[src/rtl/mem_pkg.sv]
// Shared types and constants for the MEM-stage data-memory access controller.
// Access-size decode helpers used by the controller and load aligner.
package mem_pkg;

    localparam logic [2:0] F3_B  = 3'b000;
    localparam logic [2:0] F3_H  = 3'b001;
    localparam logic [2:0] F3_W  = 3'b010;
    localparam logic [2:0] F3_BU = 3'b100;
    localparam logic [2:0] F3_HU = 3'b101;

    localparam logic [3:0] STRB_NONE = 4'b0000;
    localparam logic [3:0] STRB_B    = 4'b0001;
    localparam logic [3:0] STRB_HLO  = 4'b0011;
    localparam logic [3:0] STRB_HHI  = 4'b1100;
    localparam logic [3:0] STRB_W    = 4'b1111;

    typedef enum logic [1:0] {
        IDLE,
        REQ,
        DONE
    } state_e;

    typedef enum logic [1:0] {
        SZ_B,
        SZ_H,
        SZ_W
    } size_e;

    // Reserved encodings fall through to a full-word access.
    function automatic size_e size_of(input logic [2:0] f3);
        size_e sz;
        case (f3)
            F3_B, F3_BU: sz = SZ_B;
            F3_H, F3_HU: sz = SZ_H;
            default:     sz = SZ_W;
        endcase
        return sz;
    endfunction

    // Byte offset truncated to the natural alignment of the access size.
    function automatic logic [1:0] eff_off(input size_e sz,
                                           input logic [1:0] a);
        logic [1:0] o;
        case (sz)
            SZ_B:    o = a;
            SZ_H:    o = {a[1], 1'b0};
            default: o = 2'b00;
        endcase
        return o;
    endfunction

    function automatic logic misaligned(input size_e sz,
                                        input logic [1:0] a);
        logic m;
        case (sz)
            SZ_B:    m = 1'b0;
            SZ_H:    m = a[0];
            default: m = (a != 2'b00);
        endcase
        return m;
    endfunction

endpackage

[src/rtl/mem_access_ctrl_load_align.sv]
// Load data aligner: picks the addressed lane of the bus word and
// sign- or zero-extends it according to the load size.
module load_align
    import mem_pkg::*;
(
    input  logic [31:0] rdata_i,
    input  logic [1:0]  off_i,
    input  logic [2:0]  fun3_i,
    output logic [31:0] data_o
);

    logic [7:0]  byte_sel;
    logic [15:0] half_sel;

    // Lane select followed by extension.
    always_comb begin
        byte_sel = rdata_i[8*off_i +: 8];
        half_sel = off_i[1] ? rdata_i[31:16] : rdata_i[15:0];
        case (fun3_i)
            F3_B:    data_o = {{24{byte_sel[7]}}, byte_sel};
            F3_BU:   data_o = {24'h0, byte_sel};
            F3_H:    data_o = {{16{half_sel[15]}}, half_sel};
            F3_HU:   data_o = {16'h0, half_sel};
            default: data_o = rdata_i;
        endcase
    end

endmodule

[src/rtl/mem_access_ctrl.sv]
// MEM-stage data-memory access controller: valid/ready bus sequencing,
// byte strobes, load alignment, timeout abort. Option: MISALIGN_TRAP_EN.
module mem_access_ctrl
    import mem_pkg::*;
#(
    parameter int TIMEOUT_CYCLES = 255,
    parameter int CNT_W = (TIMEOUT_CYCLES > 0) ?
                          $clog2(TIMEOUT_CYCLES + 1) : 1
) (
    input  logic        clk,
    input  logic        reset,
    input  logic        valid_in,
    input  logic [31:0] alu_result_in,
    input  logic [31:0] write_data_in,
    input  logic [2:0]  fun3_in,
    input  logic        mem_read_in,
    input  logic        mem_write_in,
    output logic        stall_out,
    output logic [31:0] read_data_out,
    output logic        read_valid_out,
    output logic        err_out,
    output logic        misalign_out,
    output logic        bus_req,
    output logic        bus_we,
    output logic [31:0] bus_addr,
    output logic [31:0] bus_wdata,
    output logic [3:0]  bus_wstrb,
    input  logic        bus_ready,
    input  logic [31:0] bus_rdata
);

    localparam bit TO_EN = (TIMEOUT_CYCLES != 0);
    localparam logic [CNT_W-1:0] TO_LAST =
        CNT_W'(TO_EN ? TIMEOUT_CYCLES - 1 : 0);

    state_e state_q, state_d;
    logic [CNT_W-1:0] cnt_q, cnt_d;
    logic        we_q, we_d;
    logic [31:0] addr_q, addr_d;
    logic [31:0] wdata_q, wdata_d;
    logic [3:0]  wstrb_q, wstrb_d;
    logic [1:0]  off_q, off_d;
    logic [2:0]  fun3_q, fun3_d;
    logic [31:0] rdata_q, rdata_d;
    logic        rv_q, rv_d;
    logic        err_q, err_d;
    logic        mis_q, mis_d;

    logic        access;
    logic        stall;
    logic        mis_in;
    logic        to_hit;
    size_e       sz_in;
    logic [1:0]  off_in;
    logic [3:0]  strb_st;
    logic [31:0] wd_st;
    logic [31:0] ld_data;

    assign access = valid_in & (mem_read_in | mem_write_in);
    assign sz_in  = size_of(fun3_in);
    assign off_in = eff_off(sz_in, alu_result_in[1:0]);
    assign to_hit = TO_EN && (cnt_q == TO_LAST);

`ifdef MISALIGN_TRAP_EN
    assign mis_in = misaligned(sz_in, alu_result_in[1:0]);
`else
    assign mis_in = 1'b0;
`endif

    // Store lane replication and byte-enable generation.
    always_comb begin
        case (sz_in)
            SZ_B: begin
                strb_st = STRB_B << off_in;
                wd_st   = {4{write_data_in[7:0]}};
            end
            SZ_H: begin
                strb_st = off_in[1] ? STRB_HHI : STRB_HLO;
                wd_st   = {2{write_data_in[15:0]}};
            end
            default: begin
                strb_st = STRB_W;
                wd_st   = write_data_in;
            end
        endcase
    end

    load_align u_load_align (
        .rdata_i (bus_rdata),
        .off_i   (off_q),
        .fun3_i  (fun3_q),
        .data_o  (ld_data)
    );

    // Next-state, latched bus fields and completion pulses.
    always_comb begin
        state_d = state_q;
        cnt_d   = cnt_q;
        we_d    = we_q;
        addr_d  = addr_q;
        wdata_d = wdata_q;
        wstrb_d = wstrb_q;
        off_d   = off_q;
        fun3_d  = fun3_q;
        rdata_d = rdata_q;
        rv_d    = 1'b0;
        err_d   = 1'b0;
        mis_d   = 1'b0;
        stall   = 1'b0;
        unique case (state_q)
            IDLE: begin
                stall = access;
                if (access) begin
                    we_d    = mem_write_in;
                    addr_d  = {alu_result_in[31:2], 2'b00};
                    wdata_d = wd_st;
                    wstrb_d = mem_write_in ? strb_st : STRB_NONE;
                    off_d   = off_in;
                    fun3_d  = fun3_in;
                    cnt_d   = '0;
                    if (mis_in) begin
                        mis_d   = 1'b1;
                        state_d = DONE;
                    end else begin
                        state_d = REQ;
                    end
                end
            end
            REQ: begin
                stall = 1'b1;
                if (bus_ready) begin
                    state_d = DONE;
                    if (!we_q) begin
                        rv_d    = 1'b1;
                        rdata_d = ld_data;
                    end
                end else if (to_hit) begin
                    state_d = DONE;
                    err_d   = 1'b1;
                    rdata_d = '0;
                end else begin
                    cnt_d = cnt_q + CNT_W'(1);
                end
            end
            DONE: begin
                state_d = IDLE;
            end
            default: state_d = IDLE;
        endcase
    end

    // State and datapath registers.
    always_ff @(posedge clk or posedge reset) begin
        if (reset) begin
            state_q <= IDLE;
            cnt_q   <= '0;
            we_q    <= 1'b0;
            addr_q  <= '0;
            wdata_q <= '0;
            wstrb_q <= '0;
            off_q   <= '0;
            fun3_q  <= '0;
            rdata_q <= '0;
            rv_q    <= 1'b0;
            err_q   <= 1'b0;
            mis_q   <= 1'b0;
        end else begin
            state_q <= state_d;
            cnt_q   <= cnt_d;
            we_q    <= we_d;
            addr_q  <= addr_d;
            wdata_q <= wdata_d;
            wstrb_q <= wstrb_d;
            off_q   <= off_d;
            fun3_q  <= fun3_d;
            rdata_q <= rdata_d;
            rv_q    <= rv_d;
            err_q   <= err_d;
            mis_q   <= mis_d;
        end
    end

    assign stall_out      = stall & ~reset;
    assign bus_req        = (state_q == REQ);
    assign bus_we         = we_q;
    assign bus_addr       = addr_q;
    assign bus_wdata      = wdata_q;
    assign bus_wstrb      = wstrb_q;
    assign read_data_out  = rdata_q;
    assign read_valid_out = rv_q;
    assign err_out        = err_q;
    assign misalign_out   = mis_q;

endmodule

[config.mk]
export PLATFORM = ihp-sg13g2
export DESIGN_NAME = mem_access_ctrl
export DESIGN_NICKNAME = d
export VERILOG_FILES = /design/src/rtl/mem_pkg.sv /design/src/rtl/mem_access_ctrl_load_align.sv /design/src/rtl/mem_access_ctrl.sv
export SDC_FILE = /design/constraint.sdc
export NUM_CORES = 1
export LEC_CHECK = 0
export BUFFER_PORTS_ARGS = -buffer_cell sg13g2_buf_2
export CAP_MARGIN = 15
export CORE_MARGIN = 35
export CORE_UTILIZATION = 45
export DETAILED_ROUTE_END_ITERATION = 8
export PLACE_DENSITY_LB_ADDON = 0.1
export RECOVER_POWER = 100
export SLEW_MARGIN = 20
export SYNTH_ARGS = -nofsm -noshare
export SYNTH_HDL_FRONTEND = slang
export SYNTH_HIERARCHICAL = 1
export SYNTH_SLANG_ARGS = --single-unit
[constraint.sdc]
create_clock -name clk -period 4.1 [get_ports clk]
set_input_delay 0.82 -clock clk [delete_from_list [all_inputs] [get_ports clk]]
set_output_delay 0.82 -clock clk [all_outputs]
set_load 0.1 [all_outputs]
==> results, run 1 <==
- The share of the Yosys chip area taken by registers is 0.508.
- The category of the most critical setup path is input pin to output port.
- After synthesis the cells add up to roughly 11,000 um^2.
- The maximum clock frequency is 403 MHz.
- In this run the mean area of a mapped cell was 17.2 um^2.
- The number of routed nets with antenna violations is 0.
- Global routing finished with a remaining overflow of 0.
- The kind of cell with the highest combined delay along the critical path is buffers and inverters.
- The routed wire length is between 30,000 and 40,000 um.
- In the global route stage, Metal4 resource usage came out at 0.
- The routed layout has 5,474 vias.
- The via count of the first global-routing pass is around 5,800.
- Buffers added to address setup during post-CTS repair amount to 0.
- The slowest stage of the critical path belongs to the cell sg13g2_buf_1.
- The netlist uses 32 different library cells.
- The share of the cycle needed by the critical path after routing is 0.605.
- The pre-antenna-repair detailed-routing pass consisted of 4 iterations.
- The area inside the core boundary is ~24,000 um^2.
- The floorplan step defined a die boundary enclosing slightly above 50,000 um^2.
- Hold is met by between 0.2 and 0.3 ns.
- The count of endpoints failing hold in the final timing report was 0.
- The number of buffers added by the clock tree synthesis step is 49.
- The routed length per instance is roughly 32 um.
- Measured along the y axis, the die boundary spans around 230 um.
- Power comes to 0.00570 W.
- The Metal2 track demand over resource is 0.183.
- CTS saw around 120 sinks.
- At the pin with the least slew margin, the transition time is approximately 0.47 ns.
- Setup slack on the critical path of the routed design comes to 1.62 ns.
- In this run the deepest clock path goes through 3 buffers.
- In this run the tightest slew margin relative to its limit is 0.811.
- The wire length of the first global-routing pass is approximately 43,000 um.
- The max-cap violation count is 0.
- Power spread over the standard cell area amounts to 396 nW/um^2.
- The number of hold buffers added after CTS was 0.
- The first routing iteration left around 260 violations.
- The total I/O pin count is about 210.
- Clock-pin slew was measured on the worst setup and hold paths at around 0.020 ns.
- The final critical delay including setup and external delays is roughly 2.5 ns.
- The largest clock skew in the final design is 0.00581 ns.
- The largest net degree at the start of global routing is 17.
- The number of diodes added for antenna fixing is 0.
- The worst setup path is launched from an input pin.
- CTS built an H-tree with a depth of 5.
- Traced cell by cell, the critical path runs through buf_1 > o21ai_1 > nor2b_1 > nor3_1 > buf_1.
- The required time reported for the critical path endpoint is between 3 and 4 ns.
- The critical path's most frequent cell is sg13g2_buf_1.
- The max-fanout violation count came to 1.
- The summed negative setup slack over all endpoints is 0 ns.
- The area growth from synthesis to layout is 28.7%.
- The aggregate global-route resource usage is 0.0762.
- For this run, design rule violations remaining after detail routing come to 0.
- The largest incremental delay on the critical path is 0.37 ns.
- Of the cells placed in the final design, the portion with a size suffix greater than 1 is 0.162.
- The worst setup path is captured at an output port.
- The worst setup slack before clock tree synthesis is 1.77 ns.
- The number of antenna violations at the first check in global routing is 0.
- The type of the tightest min-delay check is register to register.
- After floorplanning, the core was divided into 40 placement rows.
- Buffers placed on the I/O ports in this run total between 200 and 250.
- After synthesis the netlist holds a flip-flop and latch count of approximately 120.
- In this run the static leakage power is 678 nW.
- The busiest layer in global routing is Metal2.
- The combined buffer and inverter count along the critical path is 2.
- The routability-driven placement congestion ratio is slightly below 0.6.
- The biggest fanout along the worst timing path is 6.
- The root buffer selected by CTS is sg13g2_buf_8.
- The half-perimeter wire length of the detailed placement result is 25,100 um.
- The flow ran to the end, but the final reports show violations.
- Setup violations remaining at the end of the flow were counted as 0.
- The most used flip-flop cell after synthesis is sg13g2_dfrbpq_1.
- The TritonCTS clock tree is built.
- The total count of max-transition violations in the final report came to 0.
- IR analysis of the VDD net gives a maximum drop of between 5 and 6 mV.
- The post-layout net count is ~1,000.
- The checks that failed: max-fanout violations.
- The well tap count is 0.
- The initial cell density of the core is 0.470.
- Using the TritonRoute via totals, the vias-per-cell ratio works out to just under 6.
- Setup repair after global routing left no endpoint under its margin.
- Clock latency on the worst-skew pair, taken at its later pin, is 0.37 ns.
- The critical path data arrival time is about 1.7 ns.
- Once layout is complete, the utilization of the core stands at 0.605.
- The Yosys step of the flow raised 4 warnings.
- The Metal3 routing resource usage after global routing is 0.127.
- The number of resized instances in the post-cts repair step is 0.
- In this run the horizontal extent of the chip is between 200 and 250 um.
- The number of standard cells after synthesis is 650.
==> cell families (layout without fill, tap and decap cells) <==
group / after synthesis / count (layout) / synth area share
and+or+nand+nor: 187 / 187 / 0.140
AOI/OAI and AO/OA: 157 / 157 / 0.143
DFF: 116 / 116 / 0.508
buffers and inverters: 114 / 406 / 0.0840
muxes: 70 / 70 / 0.117
xor gates and xnor gates: 5 / 5 / 0.00649
other: 1 / 3 / 0.000649
==> report_power, final <==
part | internal, W | total [W] | switching [W]
Clock | 0.00116 | 0.00161 | 0.000447
Combinational | 0.000428 | 0.00200 | 0.00157
Sequential | 0.00196 | 0.00209 | 0.000139
Total | 0.00355 | 0.00570 | 0.00215
==> cells in the final DEF, fill, tap and decap left out, drive strengths merged, types with 4 or more instances in the layout <==
cell      n
nand4     6
nand2b   10
a21o     38
mux2     68
buf     326
nand2    85
o21ai    85
inv      80
xor2      4
nand3    14
a21oi    25
nand3b    9
dfrbpq  116
nor2b    30
a221oi    7
nor2     24
==> tightest hold or removal path, cell delays in order, from the launching register on <==
cell,delay [ns]
sg13g2_dfrbpq_1,0.17
sg13g2_nand2_1,0.04
sg13g2_o21ai_1,0.04
==> state kept, by name, indices dropped and copies added (netlist names), 2 cells and up <==
| register | flops |
|---|---|
| bus_wstrb | 4 |
| bus_wdata | 32 |
| fun3_q | 3 |
| off_q | 2 |
| read_data_out | 32 |
| state_q | 2 |
| cnt_q | 8 |
| bus_addr | 30 |
==> synthesized netlist by cell type (all sizes together), types with 2 or more instances <==
cell	number	area share
or3	2	0.0023
a21o	38	0.043
a22oi	2	0.0019
nand2b	10	0.0081
nand3b	9	0.010
nand2	85	0.055
xor2	4	0.0052
nor2	24	0.016
a21oi	25	0.020
nor2b	30	0.025
dfrbpq	116	0.51
inv	68	0.034
o21ai	85	0.069
a221oi	7	0.0091
mux4	2	0.0068
nand3	14	0.011
mux2	68	0.11
nor3	2	0.0016
or2	3	0.0024
nand4	6	0.0058
buf	46	0.050
==> path summary, 6_finish.rpt <==
check | slack [ns] | to | cells past startpoint | startpoint
max | 1.62 | stall_out | 5 | mem_write_in
min | 0.28 | bus_wstrb[1]$_DFFE_PP0P_ | 2 | bus_wstrb[1]$_DFFE_PP0P_
max reg2reg | 2.60 | read_data_out[4]$_DFFE_PP0P_ | 7 | off_q[0]$_DFFE_PP0P_
min reg2reg | 0.28 | bus_wstrb[1]$_DFFE_PP0P_ | 2 | bus_wstrb[1]$_DFFE_PP0P_
max in group asynchronous | 2.25 | bus_addr[11]$_DFFE_PP0P_ | 6 | reset
min in group asynchronous | 0.84 | bus_wdata[8]$_DFFE_PP0P_ | 2 | reset
==> layout make-up <==
class,instances,area [um^2]
Fill cell,1315,9410
Sequential cell,116,5680
Multi-Input combinational cell,419,4560
Timing Repair Buffer,277,2190
Clock buffer,49,1500
Inverter,68,376
Clock inverter,12,65.3
Tie cell,3,21.8
==> metal layers <==
metal	part of all wire	wire length (um)
Metal2	0.51	15600
Metal4	0.024	728
Metal5	0	0
Metal3	0.46	14000
==> metrics by stage <==
| step | instance area [um^2] | instances |
|---|---|---|
| 2_1_floorplan | 11200 | 652 |
| 3_3_place_gp | 13000 | 883 |
| 3_5_place_dp | 13000 | 883 |
| 4_1_cts | 14600 | 944 |
| 5_1_grt | 14400 | 944 |
| 6_report | 14400 | 944 |
(Power assumes the default switching activity.)
==> run 2: changes to the inputs <==
clock period = 2.6 ns   (was 4.1 ns; I/O delays follow)
==> results, run 2 (synthesized netlist as in run 1, its figures left out) <==
- The well tap count is 0 (unchanged).
- The detailed-routing iteration count for the pre-antenna-repair pass is 5 (was 4).
- The ratio of routed vias to standard cells is 5.69 (was 5.80).
- The post-layout instance area is 14,400 um^2 (about the same).
- The clock latency on the worst-skew pair was 0.36 ns (was 0.37 ns).
- The wire length on Metal4 is 770 um (was 728 um).
- The number of buffers inserted to repair setup after CTS is 0 (unchanged).
- The root buffer selected by CTS is sg13g2_buf_8 (unchanged).
- The die extent in y is 228 um (unchanged).
- The commonest non-fill, non-tap cell in the layout is sg13g2_buf_1 (unchanged).
- The Metal4 usage in global routing came to 0.00191 (was 0).
- The number of sinks driven by the clock tree is 116 (unchanged).
- The overall overflow remaining after global route is 0 (unchanged).
- Most frequent cells in the layout: sg13g2_buf_1 (177), sg13g2_dfrbpq_1 (116), sg13g2_buf_2 (102) (was sg13g2_buf_1 (178), sg13g2_dfrbpq_1 (116), sg13g2_buf_2 (99)).
- The Metal2 track demand over resource came to 0.185 (was 0.183).
- The routed length per instance is 31.7 um (was 32.1 um).
- The type of the tightest min-delay check is register to register (unchanged).
- The largest net degree at the start of global routing is 17 (unchanged).
- The fraction of layout cells with a size suffix above 1 was 0.165 (was 0.162).
- The number of resized instances in the post-cts repair step was 0 (unchanged).
- The total of buffers placed on input and output ports came to 207 (unchanged).
- The number of diodes added for antenna fixing is 0 (unchanged).
- The area inside the core boundary is 23,800 um^2 (unchanged).
- The maximum clock path buffer count came to 3 (unchanged).
- The category of the most critical setup path is register to output port (was input pin to output port).
- The startpoint class of the critical path was a register (was input pin).
- The final routed DRC violation total was 0 (unchanged).
- The cts-stage hold buffer count is 0 (unchanged).
- The summed negative setup slack over all endpoints is 0 ns (unchanged).
- The launching element of the worst setup path is state_q[1]$_DFFE_PP0P_ (was mem_write_in).
- The max-fanout violation count came to 1 (unchanged).
- The number of cells traversed by the worst register-to-register path is 8 (was 7).
- The total of endpoints with negative setup slack in the final report was 0 (unchanged).
- The share of the core filled with cells in the final layout is 0.605 (about the same).
- The TritonCTS clock tree is built (unchanged).
- The routed wire length came to 30,000 um (was 30,300 um).
- The area growth from synthesis to layout is 28.8% (was 28.7%).
- The transition time at the pin with the least slew margin came to 0.492 ns (was 0.473 ns).
- The wire length on Metal3 was 13,200 um (was 14,000 um).
- The half-perimeter wire length of the detailed placement result is 25,000 um (was 25,100 um).
- The area of the die was 51,800 um^2 (unchanged).
- The first-iteration detailed-routing DRC count is 246 (was 264).
- The sort of element at the end of the critical path is an output port (unchanged).
- The end of the critical path was bus_req (was stall_out).
- The placed instance area is 13,000 um^2 (about the same).
- The leakage power is 682 nW (was 678 nW).
- The count of vias placed by the detailed router is 5,379 (was 5,474).
- The biggest fanout along the worst timing path is 8 (was 6).
- The largest clock skew in the final design is 0.00459 ns (was 0.00581 ns).
- The post-layout net count is 1,041 (was 1,039).
- The max-cap violation count is 0 (unchanged).
- The number of H-tree levels is 5 (unchanged).
- The total count of max-transition violations in the final report was 0 (unchanged).
- The maximum clock frequency is between 500 and 600 MHz.
- The worst-case register-to-register setup slack is 0.80 ns (was 2.60 ns).
- The busiest layer in global routing is Metal2 (unchanged).
- The die width came to 228 um (unchanged).
- The final critical delay including setup and external delays is approximately 2 ns.
- Failing checks: max-fanout violations (unchanged).
- The critical path data arrival time is 1.43 ns (was 1.66 ns).
- The worst slew margin relative to its limit was 0.804 (was 0.811).
- The number of antenna violations at the first check in global routing is 0 (unchanged).
- The wire length of the first global-routing pass came to 43,100 um (was 43,500 um).
- The total I/O pin count is 211 (unchanged).
- The launching point of the worst reg2reg path is fun3_q[0]$_DFFE_PP0P_ (was off_q[0]$_DFFE_PP0P_).
- The routability-driven placement congestion ratio is 0.589 (was 0.594).
- Outcome: complete, but fails checks (unchanged).
- The maximum VDD drop was 9.70 mV (was 5.31 mV).
- The required time reported for the critical path endpoint is 2.08 ns (was 3.28 ns).
- The via count of the first global-routing pass was 5,710 (was 5,825).
- The power per standard cell area is 623 nW/um^2 (was 396 nW/um^2).
- The wire length on Metal2 is 16,000 um (was 15,600 um).
- The Metal3 routing resource usage after global routing was 0.121 (was 0.127).
- The number of rows created at floorplan was 40 (unchanged).
- The destination of the worst register-to-register timing path was read_data_out[2]$_DFFE_PP0P_ (was read_data_out[4]$_DFFE_PP0P_).
- The share of the cycle needed by the critical path after routing is 0.752.
- The count of endpoints failing hold in the final timing report is 0 (unchanged).
- The number of routed nets with antenna violations was 0 (unchanged).
- RSZ-0062 raised after global routing: false (unchanged).
- The number of buffers added by the clock tree synthesis step is 49 (unchanged).
- The aggregate global-route resource usage is 0.0753 (was 0.0762).
- The initial cell density of the core came to 0.470 (unchanged).
- The clock-pin slew of the registers on the worst-case setup and hold paths is 0.02 ns (about the same).
-- run 2: changes by cell type in the layout (fill, tap and decap cells not counted), sizes merged --
cell | before | now
buf | 326 | 328
-- run 2: layout make-up --
type | instances | area (um^2)
clock buffers | 49 | 1500
clock inverters | 12 | 65.3
fillers | 1301 | 9390
inverters | 68 | 376
multi-input cells | 419 | 4550
flip-flops and latches | 116 | 5680
tie cells | 3 | 21.8
repair buffers | 279 | 2210
-- run 2: how the worst min path moves through the flow --
stage,startpoint,endpoint,slack (ns),cells past startpoint
after global routing,bus_wdata[10]$_DFFE_PP0P_,bus_wdata[10]$_DFFE_PP0P_,0.30,2
after CTS,bus_wdata[17]$_DFFE_PP0P_,bus_wdata[17]$_DFFE_PP0P_,0.28,2
after floorplan,cnt_q[4]$_DFFE_PP0P_,cnt_q[4]$_DFFE_PP0P_,0.27,1
final,bus_wdata[10]$_DFFE_PP0P_,bus_wdata[10]$_DFFE_PP0P_,0.28,2
after global placement,bus_wdata[17]$_DFFE_PP0P_,bus_wdata[17]$_DFFE_PP0P_,0.27,2
after detailed placement,bus_wdata[17]$_DFFE_PP0P_,bus_wdata[17]$_DFFE_PP0P_,0.28,2
-- run 2: power by group --
group	internal [W]	total, W	switching [W]
Sequential	0.00308	0.00330	0.000214
Combinational	0.000676	0.00314	0.00247
Clock	0.00183	0.00254	0.000707
Total	0.00559	0.00898	0.00339
-- run 2: critical path: stages, from the launching register on --
cell and delay, ns:
sg13g2_dfrbpq_1 0.20, sg13g2_nand2b_1 0.26, sg13g2_inv_4 0.05, sg13g2_buf_1 0.16, sg13g2_buf_1 0.39
-- run 2: routing by layer --
| metal | up-vias | share of wire |
|---|---|---|
| Metal2 | 2436 | 0.54 |
| Metal5 | - | 0 |
| Metal1 | 2842 | - |
| Metal3 | 101 | 0.44 |
| Metal4 | 0 | 0.026 |
-- run 2: stage by stage --
step	hold WS (ns)	worst slack [ns]	total power, W	instances
floorplan	0.268	0.484	0.00589	652
global placement	0.273	0.903	0.00659	885
detailed placement	0.276	0.894	0.00661	885
CTS	0.283	0.719	0.00918	946
global route	0.297	0.510	0.00934	946
finish	0.276	0.645	0.00898	946
